## config.mk

```make
export PLATFORM = ihp-sg13g2
export DESIGN_NAME = bus_txn_arbiter
export DESIGN_NICKNAME = d
export VERILOG_FILES = /design/src/rtl/bus_txn_arb_pkg.sv /design/src/rtl/bus_txn_arbiter_rr_picker.sv /design/src/rtl/bus_txn_arbiter.sv
export SDC_FILE = /design/constraint.sdc
export NUM_CORES = 1
export LEC_CHECK = 0
export BUFFER_PORTS_ARGS = -buffer_cell sg13g2_buf_2
export CORE_MARGIN = 22
export CORE_UTILIZATION = 48
export DETAILED_ROUTE_END_ITERATION = 7
export PLACE_DENSITY = 0.78
export SLEW_MARGIN = 30
export SYNTH_ARGS = -nofsm -noshare
export SYNTH_HDL_FRONTEND = slang
export SYNTH_SLANG_ARGS = --single-unit
```

## constraint.sdc

```tcl
create_clock -name clk -period 1.2 [get_ports clk]
set_clock_uncertainty 0.2 [all_clocks]
set_input_delay 0.06 -clock clk [delete_from_list [all_inputs] [get_ports clk]]
set_output_delay 0.06 -clock clk [all_outputs]
set_load 0.02 [all_outputs]
```

## src/rtl/bus_txn_arb_pkg.sv

```systemverilog
// Shared types and sizing helpers for the bus transaction arbiter and its
// round-robin picker.
package bus_txn_arb_pkg;

    typedef enum logic [2:0] {
        ST_IDLE  = 3'd0,
        ST_ISSUE = 3'd1,
        ST_WAIT  = 3'd2,
        ST_DONE  = 3'd3,
        ST_ERR   = 3'd4
    } arb_state_e;

    // Wide enough for the largest supported TIMEOUT (255).
    localparam int TMO_CNT_W = 8;

    function automatic int idx_width(input int n);
        return (n <= 2) ? 1 : $clog2(n);
    endfunction

endpackage

```

## src/rtl/bus_txn_arbiter_rr_picker.sv

```systemverilog
// Combinational round-robin picker: the first requester at or above rr_ptr
// wins, scanning upward and wrapping modulo NUM_REQ.
module rr_picker
    import bus_txn_arb_pkg::*;
#(
    parameter int NUM_REQ = 4,
    parameter int IDX_W   = idx_width(NUM_REQ)
) (
    input  logic [NUM_REQ-1:0] req,
    input  logic [IDX_W-1:0]   rr_ptr,
    output logic [NUM_REQ-1:0] winner,
    output logic [IDX_W-1:0]   winner_idx,
    output logic               any_req
);

    logic [IDX_W:0]   cand_sum [NUM_REQ];
    logic [IDX_W-1:0] cand_idx [NUM_REQ];

    // cand_idx[k] is the master index examined at scan offset k from rr_ptr.
    for (genvar gi = 0; gi < NUM_REQ; gi++) begin : g_cand
        assign cand_sum[gi] = {1'b0, rr_ptr} + (IDX_W+1)'(gi);
        assign cand_idx[gi] = (cand_sum[gi] >= (IDX_W+1)'(NUM_REQ))
                            ? IDX_W'(cand_sum[gi] - (IDX_W+1)'(NUM_REQ))
                            : cand_sum[gi][IDX_W-1:0];
    end

    always_comb begin
        winner_idx = '0;
        any_req    = 1'b0;
        // Scanning from the far end lets the closest offset overwrite last.
        for (int i = NUM_REQ - 1; i >= 0; i--) begin
            if (req[cand_idx[i]]) begin
                winner_idx = cand_idx[i];
                any_req    = 1'b1;
            end
        end
        winner = any_req ? (NUM_REQ'(1) << winner_idx) : '0;
    end

endmodule

```

## src/rtl/bus_txn_arbiter.sv

```systemverilog
// Round-robin arbiter that shares one bus-transaction slave between NUM_REQ
// masters, routing completion/timeout pulses back to the granted master.
module bus_txn_arbiter
    import bus_txn_arb_pkg::*;
#(
    parameter int NUM_REQ = 4,
    parameter int TIMEOUT = 8
) (
    input  logic               clk,
    input  logic               rst_n,
    input  logic [NUM_REQ-1:0] req,
    input  logic [NUM_REQ-1:0] rw,
    output logic [NUM_REQ-1:0] grant,
    output logic [NUM_REQ-1:0] done,
    output logic [NUM_REQ-1:0] data_valid,
    output logic [NUM_REQ-1:0] err,
    output logic               arb_busy,
    output logic               slv_req,
    output logic               slv_rw,
    input  logic               slv_busy,
    input  logic               slv_done,
    input  logic               slv_data_valid
);

    localparam int IDX_W = idx_width(NUM_REQ);
    localparam logic [TMO_CNT_W-1:0] TMO_LAST = TMO_CNT_W'(TIMEOUT - 1);
    localparam logic [TMO_CNT_W-1:0] TMO_MAX  = TMO_CNT_W'(TIMEOUT);

    arb_state_e             state_reg, state_next;
    logic [NUM_REQ-1:0]     grant_reg, done_reg, dv_reg, err_reg;
    logic [NUM_REQ-1:0]     pick_onehot;
    logic [IDX_W-1:0]       rr_ptr_reg, gidx_reg, pick_idx, rr_ptr_next;
    logic [TMO_CNT_W-1:0]   tmo_cnt_reg;
    logic                   pick_any, tmo_hit;
    logic                   arb_busy_reg, slv_req_reg, slv_rw_reg;
    logic                   unused_slv_busy;

    // Slave busy is informational only; sequencing relies on slv_done.
    assign unused_slv_busy = slv_busy;

    rr_picker #(
        .NUM_REQ (NUM_REQ),
        .IDX_W   (IDX_W)
    ) u_picker (
        .req        (req),
        .rr_ptr     (rr_ptr_reg),
        .winner     (pick_onehot),
        .winner_idx (pick_idx),
        .any_req    (pick_any)
    );

    // Exiting on the edge where the counter would reach TIMEOUT gives
    // exactly TIMEOUT cycles in WAIT.
    assign tmo_hit     = (tmo_cnt_reg >= TMO_LAST);
    assign rr_ptr_next = (gidx_reg == IDX_W'(NUM_REQ - 1)) ? '0 : gidx_reg + IDX_W'(1);

    always_comb begin
        state_next = state_reg;
        case (state_reg)
            ST_IDLE:  if (pick_any) state_next = ST_ISSUE;
            ST_ISSUE: state_next = ST_WAIT;
            ST_WAIT: begin
                if (slv_done)     state_next = ST_DONE;
                else if (tmo_hit) state_next = ST_ERR;
            end
            ST_DONE:  state_next = ST_IDLE;
            ST_ERR:   state_next = ST_IDLE;
            default:  state_next = ST_IDLE;
        endcase
    end

    always_ff @(posedge clk or negedge rst_n) begin
        if (!rst_n) begin
            state_reg    <= ST_IDLE;
            grant_reg    <= '0;
            done_reg     <= '0;
            dv_reg       <= '0;
            err_reg      <= '0;
            arb_busy_reg <= 1'b0;
            slv_req_reg  <= 1'b0;
            slv_rw_reg   <= 1'b0;
            rr_ptr_reg   <= '0;
            gidx_reg     <= '0;
            tmo_cnt_reg  <= '0;
        end else begin
            state_reg    <= state_next;
            arb_busy_reg <= (state_next != ST_IDLE);
            slv_req_reg  <= 1'b0;
            done_reg     <= '0;
            dv_reg       <= '0;
            err_reg      <= '0;

            if (state_reg == ST_WAIT && tmo_cnt_reg != TMO_MAX)
                tmo_cnt_reg <= tmo_cnt_reg + TMO_CNT_W'(1);

            case (state_next)
                ST_ISSUE: begin
                    if (state_reg == ST_IDLE) begin
                        grant_reg   <= pick_onehot;
                        gidx_reg    <= pick_idx;
                        slv_rw_reg  <= |(rw & pick_onehot);
                        slv_req_reg <= 1'b1;
                        tmo_cnt_reg <= '0;
                    end
                end
                ST_DONE: begin
                    done_reg   <= grant_reg;
                    dv_reg     <= slv_data_valid ? grant_reg : '0;
                    rr_ptr_reg <= rr_ptr_next;
                end
                ST_ERR: begin
                    err_reg    <= grant_reg;
                    rr_ptr_reg <= rr_ptr_next;
                end
                ST_IDLE: begin
                    grant_reg  <= '0;
                    slv_rw_reg <= 1'b0;
                end
                default: ;
            endcase
        end
    end

    assign grant      = grant_reg;
    assign done       = done_reg;
    assign data_valid = dv_reg;
    assign err        = err_reg;
    assign arb_busy   = arb_busy_reg;
    assign slv_req    = slv_req_reg;
    assign slv_rw     = slv_rw_reg;

endmodule
```

== Yosys cells after proc, flatten, opt, wreduce, memory -nomap -nowiden ==
Cells that the tools add are included.
Word-level totals
  register bits after elaboration: 34
  input port bits: 13
  output and inout port bits: 19
  word-level logic and storage cells: 87
Cells by class
  add/sub/neg operators: 9
  magnitude comparators: 9
  eq/ne operators: 8
  shift operators: 1
  mux-type cells: 39
  bitwise logic cells: 1
  reduce and logical (&&, ||, !) cells: 9
Operators with widths (number)
  two-way mux 4 bit: 6
  two-way mux 8 bit: 3
  two-way mux 2 bit: 9
  less-than comparator 2 x 3 -> 1 bit (second input constant): 4
  two-way mux 1 bit: 11
  >= comparator 3 bit (second input constant): 3
  two-way mux 3 bit: 3
  case mux 3 bit (3 select lines): 1
  adder 8 x 1 -> 8 bit (second input constant): 1
  binary-select mux 1 bit (select 2 bit): 4
  >= comparator 8 x 3 -> 1 bit (second input constant): 1
  inequality test 8 x 4 -> 1 bit (second input constant): 1
  case mux 4 bit (2 select lines): 1
  subtractor 2 x 1 -> 2 bit (second input constant): 4
  adder 2 x 2 -> 3 bit (second input constant): 2
  == test 3 x 1 -> 1 bit (second input constant): 2
  == test 3 x 2 -> 1 bit (second input constant): 2
  logical NOT 3 bit: 2
  bitwise AND 4 bit: 1
  AND reduction 2 bit: 2
  OR reduction 4 bit: 1
  left shift 1 x 2 -> 4 bit (first input constant): 1
  adder 2 x 1 -> 3 bit (second input constant): 1
  == test 3 bit (second input constant): 1
  other kinds (9): 9

== Depth between registers and ports, before layout ==
Gate-level depths: netlist of run 1.
  depth after elaboration: 15
  gate-level depth with buffers: 6
  depth with buffers taken out: 5

== Cells and area by module ==
Synthesis of run 1 repeated with hierarchy kept, for this count alone.
Unflattened totals
  cell total of the unflattened synthesis: 149
  area, all modules: 2861.0 µm²
By module, submodules not included
  bus_txn_arbiter: instances 1, cells each 116, area an instance 2518.1 µm², sequential area each 1665.6 µm²
  rr_picker: instances 1, cells each 33, area an instance 342.9 µm², sequential area each 0.0 µm²

== Worst setup path after synthesis of run 1 ==
No wires, ideal clock.
  kind: register -> register
  start: register rr_ptr_reg[1]
  end: register slv_rw_reg (netlist: slv_rw)
  setup time: 0.119 ns
  arrival time: 0.901 ns
  data required time: 0.881 ns
  setup slack: -0.020 ns
  stages on the path, launching flop included: 5
  path buffers: 0
  clock period less this slack: 1.220 ns
  cell sequence: dfrbpq_1 -> a21oi_1 -> a221oi_1 -> mux4_1 -> a21o_1
On the way
  longest elaborated chain between the ends: 15
  elaborated cells between the ends (all ways): 44
  those cells by class: 7 x add/sub; 4 x order compare; 2 x eq/ne; 1 x shift; 25 x mux; 1 x bitwise; 4 x reduce/logical
Ends and longest elaborated chain
  start, declared: RTL line bus_txn_arbiter.sv:32  | logic [IDX_W-1:0] rr_ptr_reg, gidx_reg, pick_idx, rr_ptr_next;
  start signal, assigned: RTL line bus_txn_arbiter.sv:109  | rr_ptr_reg <= rr_ptr_next;
  start signal, assigned: RTL line bus_txn_arbiter.sv:113  | rr_ptr_reg <= rr_ptr_next;
  adder 2 x 2 -> 3 bit: RTL line bus_txn_arbiter_rr_picker.sv:21  | assign cand_sum[gi] = {1'b0, rr_ptr} + (IDX_W+1)'(gi);
  >= comparator 3 bit or subtractor 2 x 1 -> 2 bit (tied branches): RTL line bus_txn_arbiter_rr_picker.sv:22, bus_txn_arbiter_rr_picker.sv:23
  two-way mux 2 bit: RTL line bus_txn_arbiter_rr_picker.sv:23  | ? IDX_W'(cand_sum[gi] - (IDX_W+1)'(NUM_REQ))
  binary-select mux 1 bit (select 2 bit): RTL line bus_txn_arbiter_rr_picker.sv:32  | if (req[cand_idx[i]]) begin
  two-way mux 1 bit (not written as such): RTL line bus_txn_arbiter_rr_picker.sv:32
  two-way mux 2 bit (4 in series): RTL line bus_txn_arbiter_rr_picker.sv:32
  left shift 1 x 2 -> 4 bit: RTL line bus_txn_arbiter_rr_picker.sv:37  | winner = any_req ? (NUM_REQ'(1) << winner_idx) : '0;
  two-way mux 4 bit: RTL line bus_txn_arbiter_rr_picker.sv:37
  bitwise AND 4 bit: RTL line bus_txn_arbiter.sv:101  | slv_rw_reg <= |(rw & pick_onehot);
  OR reduction 4 bit: RTL line bus_txn_arbiter.sv:101
  two-way mux 1 bit: RTL line bus_txn_arbiter.sv:98  | if (state_reg == ST_IDLE) begin
  case mux 1 bit (2 select lines): RTL line bus_txn_arbiter.sv:96  | case (state_next)
  end signal, assigned: RTL line bus_txn_arbiter.sv:101
  end, declared: RTL line bus_txn_arbiter.sv:35  | logic arb_busy_reg, slv_req_reg, slv_rw_reg;
Several ways; a longest one is shown, not always the timed one. The select of a mux whose other input is x is not followed.
A chain may end at the register's enable or synchronous reset.

== Worst setup path after layout of run 1 ==
Same ends and word-level chain as after synthesis.

==> summary.md, run 1 <==
| Metric | Value |
|---|---|
| Syn nets | 138 |
| Post-DRT Antenna Nets | 0 |
| Worst setup EP type | flip-flop |
| Post-DR vias/cell | 5.451 |
| Max FFs per register | 8 |
| Port Buf Inserts | 30 |
| CTS max path bufs | 2 |
| Clock network fraction of total power | 16.7% |
| Metal4 routed wirelength | 105 um |
| Synth warnings | 1 |
| Worst VDD drop | 7.534 mV |
| Status | complete, but fails checks |
| Seq pwr share | 58.5% |
| Taps Inserted | 0 |
| CTS buffer count | 9 |
| Synth area leader | dfrbpq_1 |
| Area of the multi-input gates | 952.6 um2 |
| I/O pin total | 32 |
| Full die area | 14030 um2 |
| Max-fanout violation count | 0 |
| Initial Utilization | 50.10% |
| Period utilisation layout | 101.0% |
| Overall die width | 118.4 um |
| Area Growth Syn to Fin | 32.61% |
| Slew Viols, Final | 0 |
| Register area | 1678 um2 |
| Clock latency on the worst-skew pair | 220 ps |
| Final Hold Viols | 0 |
| Global-route wire length before repair | 7639 um |
| Top FF cell, synth | dfrbpq_1 |
| Core area | 5309 um2 |
| Most frequent cell after synthesis | dfrbpq_1 |
| Ranking of synthesized cells by area | dfrbpq_1, and2_1, xor2_1 |
| Max-cap viol count | 0 |
| Final worst slack | -12.60 ps |
| Setup Viol. Count Final | 1 |
| GR Overflow Total | 0 |
| Cell count after synthesis | 125 |
| F_max | 0.8247 GHz |
| Share of layout cells above drive strength 1 | 33.49% |
| Diodes inserted | 0 |
| Cell variety after synth | 29 |
| Post-synthesis sequential area ratio | 62.62% |
| WL Metal3 | 2059 um |
| Pwr Total | 0.003405 W |
| Worst-path fanout max | 5 |
| H-tree levels | 3 |
| Static Leakage | 134.3 nW |
| Comb pwr share | 24.8% |
| Antenna violations before repair | 0 |
| Design area | 3527 um2 |
| Initial DRC count | 64 |
| Failing checks | negative setup slack |
| Power Density | 965.5 nW/um2 |
| Final-layout fill cell count | 254 |
| Site Rows | 19 |
| CTS tree | built |
| Vias in the first global route | 1194 |
| Avg Inst Size Synth | 21.28 um2 |
| Post-DP HPWL | 3653 um |
| Post-layout nets | 223 |
| Sw frac | 24.20% |
| Routed WL | 4885 um |
| Pre-Repair DR Iteration Count | 4 |
| Metal2 wire length | 2720 um |
| Synth Cell Area | 2660 um2 |
| Top Layer Used | Metal4 |
| Root Buffer | buf_4 |
| Int Pwr | 0.002581 W |
| Crit path kind | reg -> reg |
| Relative slew slack | 88.82% |
| Startpoint type of the worst setup path | flip-flop |
| DR WL/cell | 22.72 um |
| RSZ-0062 raised after global routing | yes |
| Gpl congestion | 0.5605 |
| Min Tclk post-route | 1213 ps |
| Least-Margin Pin Slew | 280.4 ps |
| Largest net degree at the start of global routing | 9 |
| Area after DPL | 3119 um2 |
| Via count | 1172 |
| Yosys top cell area share | 62.62% |
| Top cells by count, synth | dfrbpq_1, and2_1, nor2_1 |
| Die height | 118.4 um |
| Gr usage total | 5.016% |
| Seq cells post-synth | 34 |
| Crit path DAT | 1110 ps |
| Sink Count | 34 |
| Critical path required time | 1100 ps |
| DRC violations left | 0 |
| Worst-path clk slew | 40 ps |
| Psw | 0.0008240 W |
| Hold Crit Class | in -> reg |
[cell type report]
type / count / share of cell area (%)
sequential: 34 / 47.58
multi-input combinational: 82 / 27.01
timing repair buffer: 77 / 19.65
clock buffer: 10 / 3.909
clock inverter: 6 / 0.9259
inverter: 6 / 0.9259
[worst max-delay path, cell delays in order (launching register included)]
cell,delay (ps)
dfrbpq_2,220
nor2b_2,60
a21oi_2,40
a221oi_1,130
buf_2,120
mux4_1,220
a21o_1,110
[worst paths after layout]
path	start	end	slack, ps	depth (start not counted)
hold / removal	rw[2]	slv_rw	10	3
min in group asynchronous	rst_n	data_valid[0]	240	2
setup / recovery	rr_ptr_reg[1]	slv_rw	-10	6
hold reg to reg	grant[3]	err[3]	120	1
max in group asynchronous	rst_n	grant[3]	260	4
setup reg to reg	rr_ptr_reg[1]	slv_rw	-10	6
[logic make-up (layout without fill, tap and decap cells)]
kind of cell	Yosys count	after routing	synth area share [%]
xor gates and xnor gates	8	8	4.366
and+or+nand+nor	54	54	20.60
buffers and inverters	9	99	2.933
AOI/OAI and AO/OA	16	16	6.003
muxes	4	4	3.479
DFF	34	34	62.62
[layer usage]
layer   vias up  track usage (%)
Metal4        0           0.2058
Metal5        -                0
Metal1      634                -
Metal2      523            13.00
Metal3       15            7.564
[power groups by stage]
stage / clock [W] / combinational, W / sequential, W
6_report: 0.000568 / 0.000844 / 0.00199
2_1_floorplan: 0 / 0.000408 / 0.00203
5_1_grt: 0.000633 / 0.000918 / 0.00201
3_3_place_gp: 0 / 0.000714 / 0.00197
4_1_cts: 0.000584 / 0.000784 / 0.00197
3_5_place_dp: 0 / 0.000741 / 0.00199
[stage by stage]
stage | TNS [ps] | worst slack, ps | cells | util, % | hold slack (ps)
after floorplan | -13.46 | -13.46 | 125 | - | -60.61
after global placement | -3.778 | -3.778 | 183 | 58.75 | 39.22
after detailed placement | -171.2 | -62.33 | 183 | 58.75 | 39.68
after CTS | 0 | 1.109 | 209 | 64.42 | 0.4385
after global routing | -368.9 | -48.80 | 215 | 66.44 | 4.887
final | -12.60 | -12.60 | 215 | 66.44 | 10.08
[layout by cell type, fill, tap and decap left out]
master	n
nor2b_2	1
nor3_1	1
a21o_1	1
inv_1	12
a21oi_2	3
xnor2_1	2
nor2_1	7
nor2b_1	3
nor4_1	2
nand2b_1	2
nand2_2	3
mux4_1	1
buf_2	40
nand2b_2	1
dfrbpq_2	7
dlygate4sd3_1	6
nand2_1	5
or2_1	2
dfrbpq_1	27
nor2_2	2
and3_1	5
nor3_2	1
buf_1	31
a21oi_1	2
a221oi_1	2
nand3_1	3
nor4_2	3
and2_1	9
nand4_1	1
o21ai_1	8
buf_4	10
or4_1	2
and2_2	1
mux2_1	3
xor2_1	6
[what timing repair did]
action / 4_1_cts / 5_1_grt
pin swaps: 4 / 7
endpoints found under the hold margin: 14 / 1
gates resized for setup: 3 / 19
hold buffers: 5 / 1
endpoints found under the setup margin: 12 / 24
setup buffers: 5 / 5
No activity file was read; power rests on OpenSTA's default activity.
==> run 2, diff against run 1 <==
--- a/config.mk
+++ b/config.mk
@@ -10,6 +10,7 @@
 export CORE_UTILIZATION = 48
 export DETAILED_ROUTE_END_ITERATION = 7
 export PLACE_DENSITY = 0.78
+export SETUP_SLACK_MARGIN = 0.3
 export SLEW_MARGIN = 30
 export SYNTH_ARGS = -nofsm -noshare
 export SYNTH_HDL_FRONTEND = slang
==> run 2 against run 1 <==
The run now ends clean. Total power up 4.9%. Sequential power about the same. Routed wire length up 7.9%. Global-route usage up 0.24 points. Non-clock buffer count up 7. Register-to-register slack better by 20 ps. Count of clock-buffer cells in the layout unchanged. Critical path depth down 1. Largest cell class unchanged.
==> summary.md, run 2 (synthesized netlist as in run 1, its figures left out) <==
| Metric | Value |
|---|---|
| Final-layout fill cell count | 229 (was 254) |
| Post-layout nets | 230 (was 223) |
| Sink Count | 34 (unchanged) |
| GR Util Metal4 | 0% (was 0.2058%) |
| Worst setup EP type | flip-flop (unchanged) |
| Vias in the first global route | 1207 (was 1194) |
| Setup TNS | 0 ps (was -12.60 ps) |
| Max-cap viol count | 0 (unchanged) |
| Port Buf Inserts | 30 (unchanged) |
| Root Buffer | buf_4 (unchanged) |
| Min Tclk post-route | 1195 ps (was 1213 ps) |
| Crit path DAT | 1090 ps (was 1110 ps) |
| DR WL/cell | 23.75 um (was 22.72 um) |
| Initial Utilization | 50.10% (unchanged) |
| Die height | 118.4 um (unchanged) |
| Relative slew slack | 90.57% (was 88.82%) |
| Startpoint type of the worst setup path | flip-flop (unchanged) |
| Metal3 GRT Util | 6.872% (was 7.564%) |
| Pre-CTS setup slack | -60.53 ps (was -62.33 ps) |
| Commonest non-fill, non-tap cells in the layout | buf_2, buf_1, dfrbpq_1 (unchanged) |
| Antenna violations before repair | 0 (unchanged) |
| Routed WL | 5273 um (was 4885 um) |
| Max-fanout violation count | 0 (unchanged) |
| Gr busiest metal | Metal2 (unchanged) |
| Initial DRC count | 83 (was 64) |
| Site Rows | 19 (unchanged) |
| Pre-Repair DR Iteration Count | 4 (unchanged) |
| I/O pin total | 32 (unchanged) |
| Crit path kind | reg -> reg (unchanged) |
| CTS max path bufs | 2 (unchanged) |
| Max FFs per register | 8 (unchanged) |
| Global-route wire length before repair | 7884 um (was 7639 um) |
| Setup Viol. Count Final | 0 (was 1) |
| Worst-path clk slew | 40 ps (about the same) |
| Post-DRT Antenna Nets | 0 (unchanged) |
| CTS buffer count | 9 (unchanged) |
| Final worst slack | 4.703 ps (was -12.60 ps) |
| Worst-path fanout max | 2 (was 5) |
| CTS tree | built (unchanged) |
| Power Density | 969.6 nW/um2 (was 965.5 nW/um2) |
| Full die area | 14030 um2 (unchanged) |
| Gr usage total | 5.260% (was 5.016%) |
| Gpl congestion | 0.5213 (was 0.5605) |
| Hold WS | 56.97 ps (was 10.08 ps) |
| Slew Viols, Final | 0 (unchanged) |
| DRC violations left | 0 (unchanged) |
| RSZ-0062 raised after global routing | yes (unchanged) |
| Share of layout cells above drive strength 1 | 38.29% (was 33.49%) |
| Core area | 5309 um2 (unchanged) |
| Period utilisation layout | 99.61% (was 101.0%) |
| Taps Inserted | 0 (unchanged) |
| Overall die width | 118.4 um (unchanged) |
| Via count | 1241 (was 1172) |
| Least-Margin Pin Slew | 236.5 ps (was 280.4 ps) |
| Commonest non-fill, non-tap cell in the layout | buf_2 (unchanged) |
| Layout Utilization | 69.41% (was 66.44%) |
| Critical path required time | 1100 ps (about the same) |
| Hold Crit Class | in -> reg (unchanged) |
| H-tree levels | 3 (unchanged) |
| Post-DR vias/cell | 5.590 (was 5.451) |
| Diodes inserted | 0 (unchanged) |
| Clock latency on the worst-skew pair | 220 ps (about the same) |
| GR Util Metal2 | 15.27% (was 13.00%) |
| Final Hold Viols | 0 (unchanged) |
| Status | finished clean (was complete, but fails checks) |
| Area Growth Syn to Fin | 38.54% (was 32.61%) |
| GR Overflow Total | 0 (unchanged) |
| Largest net degree at the start of global routing | 9 (unchanged) |
| Static Leakage | 130.5 nW (was 134.3 nW) |
| Worst VDD drop | 9.188 mV (was 7.534 mV) |
| F_max | 0.8366 GHz (was 0.8247 GHz) |
| Post-DP HPWL | 3451 um (was 3653 um) |
[run 2: changes by cell type in the layout (fill, tap and decap cells not counted), sizes merged]
| cell | previous run | this run |
|---|---|---|
| dlygate4sd3 | 6 | 7 |
| buf | 81 | 87 |
[run 2: through the flow]
step	area, um2	instances	power (W)
4_1_cts	3582	216	0.003454
5_1_grt	3685	222	0.003739
3_5_place_dp	3088	175	0.002738
3_3_place_gp	3088	175	0.002704
6_report	3685	222	0.003573
2_1_floorplan	2694	125	0.002462
[run 2: cell type report]
class | count | area (um2) | area share [%]
Sequential cell | 34 | 1682 | 45.64
Multi-Input combinational cell | 82 | 974.3 | 26.44
Timing Repair Buffer | 84 | 823.7 | 22.35
Clock buffer | 10 | 137.9 | 3.742
Inverter | 6 | 34.47 | 0.9355
Clock inverter | 6 | 32.66 | 0.8863
[run 2: critical path: stages, from the launching register on]
cell and delay, ps:
dfrbpq_2 180, or4_1 230, nor3_2 130, nor4_2 70
nor2_2 80, mux2_1 180
[run 2: path summary, 6_finish.rpt]
path                                        to      startpoint  slack [ps]  cells past startpoint
worst min register to register         done[0]        grant[0]         120                      1
min in group asynchronous               err[0]           rst_n          90                      2
worst min-delay path                  grant[3]          req[3]          60                      6
max in group asynchronous       tmo_cnt_reg[5]           rst_n         510                      2
worst max register to register   rr_ptr_reg[1]  tmo_cnt_reg[4]           5                      5
worst max-delay path             rr_ptr_reg[1]  tmo_cnt_reg[4]           5                      5
[run 2: report_power, final]
group	switching [W]	internal [W]
Clock	0.000263	0.000299
Combinational	0.000474	0.000552
Sequential	0.000114	0.00187
Total	0.000851	0.00272
[run 2: repair_timing]
item,CTS,global route
gates resized for setup,20,10
hold buffers,7,0
hold endpoints to repair,14,0
endpoints found under the setup margin,34,34
setup buffers,18,6
pin swaps,17,14
[run 2: layer usage]
layer / wire (um) / part of all wire (%)
Metal5: 0 / 0
Metal3: 1951 / 37
Metal4: 212 / 4.0
Metal2: 3110 / 59
==> run 3, diff against run 2 <==
--- a/config.mk
+++ b/config.mk
@@ -10,6 +10,7 @@
 export CORE_UTILIZATION = 48
 export DETAILED_ROUTE_END_ITERATION = 7
 export PLACE_DENSITY = 0.78
+export RECOVER_POWER = 25
 export SETUP_SLACK_MARGIN = 0.3
 export SLEW_MARGIN = 30
 export SYNTH_ARGS = -nofsm -noshare
==> run 3 against run 2 <==
Design area is essentially flat. Critical path depth unchanged. Total power grew 0.17%. Final cell count is the same. Largest power group unchanged. Global-route usage stayed put.
==> summary.md, run 3 (synthesized netlist as in run 1, its figures left out) <==
| Metric | Value |
|---|---|
| F_max | 0.8375 GHz (was 0.8366 GHz) |
| Worst path depth | 5 (unchanged) |
| Root Buffer | buf_4 (unchanged) |
| Depth of the most critical reg-to-reg path | 5 (unchanged) |
| Diodes inserted | 0 (unchanged) |
| I/O pin total | 32 (unchanged) |
| Core area | 5309 um2 (unchanged) |
| Relative slew slack | 90.58% (was 90.57%) |
| DP Cell Count | 175 (unchanged) |
| CTS buffer count | 9 (unchanged) |
| Startpoint type of the worst setup path | flip-flop (unchanged) |
| Vias in the first global route | 1207 (unchanged) |
| Hold depth | 6 (unchanged) |
| Crit path DAT | 1090 ps (about the same) |
| Crit path cell chain | or4_1 -> nor3_2 -> nor4_2 -> nor2_2 -> mux2_1 (unchanged) |
| Gpl congestion | 0.5213 (unchanged) |
| Crit path buffers/inverters | 0 (unchanged) |
| CTS max path bufs | 2 (unchanged) |
| Non-Filler Instances | 222 (unchanged) |
| Initial DRC count | 80 (was 83) |
| Max-cap viol count | 0 (unchanged) |
| Psw | 0.0008576 W (was 0.0008512 W) |
| Worst-path fanout max | 2 (unchanged) |
| Min Tclk post-route | 1194 ps (was 1195 ps) |
| Period utilisation layout | 99.51% (was 99.61%) |
| Initial Utilization | 50.10% (unchanged) |
| Hold Crit Class | in -> reg (unchanged) |
| Full die area | 14030 um2 (unchanged) |
| Overall die width | 118.4 um (unchanged) |
| Static Leakage | 130.9 nW (was 130.5 nW) |
| Post-DRT Antenna Nets | 0 (unchanged) |
| Via count | 1254 (was 1241) |
| Routed WL | 5283 um (was 5273 um) |
| Area Growth Syn to Fin | 38.47% (was 38.54%) |
| Crit path kind | reg -> reg (unchanged) |
| Commonest non-fill, non-tap cell in the layout | buf_2 (unchanged) |
| RSZ-0062 raised after global routing | yes (unchanged) |
| Max FFs per register | 8 (unchanged) |
| Share of layout cells above drive strength 1 | 37.84% (was 38.29%) |
| Final-layout fill cell count | 228 (was 229) |
| Critical Path Slowest Stage Cell | or4_1 (unchanged) |
| Worst setup EP type | flip-flop (unchanged) |
| Largest net degree at the start of global routing | 9 (unchanged) |
| Sink Count | 34 (unchanged) |
| GR Overflow Total | 0 (unchanged) |
| Worst path max stage delay | 230 ps (about the same) |
| CTS tree | built (unchanged) |
| Least-Margin Pin Slew | 236.1 ps (was 236.5 ps) |
| Pre-Repair DR Iteration Count | 4 (unchanged) |
| Final Hold Viols | 0 (unchanged) |
| Clock network fraction of total power | 15.7% (about the same) |
| Die height | 118.4 um (unchanged) |
| Port Buf Inserts | 30 (unchanged) |
| Post-DR vias/cell | 5.649 (was 5.590) |
| Worst-path clk slew | 40 ps (about the same) |
| DR WL/cell | 23.80 um (was 23.75 um) |
| Max-fanout violation count | 0 (unchanged) |
| Site Rows | 19 (unchanged) |
| Slew Viols, Final | 0 (unchanged) |
| Int Pwr | 0.002721 W (was 0.002722 W) |
| Status | finished clean (unchanged) |
| Area after DPL | 3088 um2 (unchanged) |
| Commonest non-fill, non-tap cells in the layout | buf_2, buf_1, dfrbpq_1 (unchanged) |
| Comb pwr share | 28.8% (was 28.7%) |
| Global-route wire length before repair | 7884 um (unchanged) |
| Design area | 3683 um2 (was 3685 um2) |
| Clock latency on the worst-skew pair | 220 ps (about the same) |
| Sw frac | 23.96% (was 23.82%) |
| H-tree levels | 3 (unchanged) |
| DRC violations left | 0 (unchanged) |
| Post-layout nets | 230 (unchanged) |
| Critical path required time | 1100 ps (about the same) |
| Taps Inserted | 0 (unchanged) |
| Worst VDD drop | 9.229 mV (was 9.188 mV) |
| Antenna violations before repair | 0 (unchanged) |
| Setup Viol. Count Final | 0 (unchanged) |
| Power Density | 971.7 nW/um2 (was 969.6 nW/um2) |
| Post-DP HPWL | 3451 um (unchanged) |
| CP top delay family | simple AND/OR/NAND/NOR gates (unchanged) |
| Seq pwr share | 55.5% (was 55.6%) |
| Gr usage total | 5.260% (unchanged) |
## run 3: cell types whose count changed in the layout (fill, tap and decap cells not counted)
| cell | delta |
|---|---|
| buf_2 | -1 |
| buf_1 | +1 |
## run 3: power by group through the flow
| stage | Combinational (W) | Clock [W] | Sequential [W] |
|---|---|---|---|
| finish | 0.00103 | 0.000563 | 0.00199 |
| global route | 0.00112 | 0.000621 | 0.00200 |
| CTS | 0.000901 | 0.000575 | 0.00198 |
| detailed placement | 0.000747 | 0 | 0.00199 |
| global placement | 0.000728 | 0 | 0.00198 |
| floorplan | 0.000429 | 0 | 0.00203 |
## run 3: layout make-up
class                           instances  area, um2  share of cell area, %
Multi-Input combinational cell         82      974.3                  26.45
Clock buffer                           10      137.9                  3.744
Timing Repair Buffer                   84      821.9                  22.32
Clock inverter                          6      32.66                 0.8867
Sequential cell                        34       1682                  45.67
Inverter                                6      34.47                 0.9360
## run 3: worst paths after layout
path | start | slack [ps] | endpoint
max reg2reg | tmo_cnt_reg[4] | 6 | rr_ptr_reg[1]
min in group asynchronous | rst_n | 130 | err[0]
min reg2reg | grant[0] | 120 | done[0]
max | tmo_cnt_reg[4] | 6 | rr_ptr_reg[1]
min | req[3] | 60 | grant[3]
max in group asynchronous | rst_n | 460 | tmo_cnt_reg[5]
## run 3: repair_timing
| item | 4_1_cts | 5_1_grt |
|---|---|---|
| hold endpoints to repair | 14 | 0 |
| pin swaps | 17 | 14 |
| gates cloned | 0 | 0 |
| endpoints found under the setup margin | 34 | 34 |
| hold buffers | 7 | 0 |
| setup buffers | 18 | 6 |
| resized for setup | 20 | 10 |
## run 3: layer usage
layer   wire length [um]  vias up  global-route usage (%)
Metal3              1955       31                   6.872
Metal1                 -      648                       -
Metal2              3172      575                   15.27
Metal5                 0        -                       0
Metal4               156        0                       0
## run 3: per-stage QoR
stage	util [%]	setup WS [ps]	setup TNS (ps)	total power (W)	hold WS (ps)
floorplan	-	-11.44	-11.44	0.002462	-58.48
global placement	58.17	-17.93	-17.93	0.002704	47.98
detailed placement	58.17	-60.53	-83.61	0.002738	53.71
CTS	67.46	1.916	0	0.003454	52.91
global route	69.38	-65.90	-609.7	0.003739	72.88
finish	69.38	5.910	0	0.003579	55.95
## run 3: worst min-delay path, stage by stage
cell and delay [ps]:
buf_2 70, a221oi_1 60, nor2b_1 60, buf_2 100, inv_2 30, o21ai_1 50
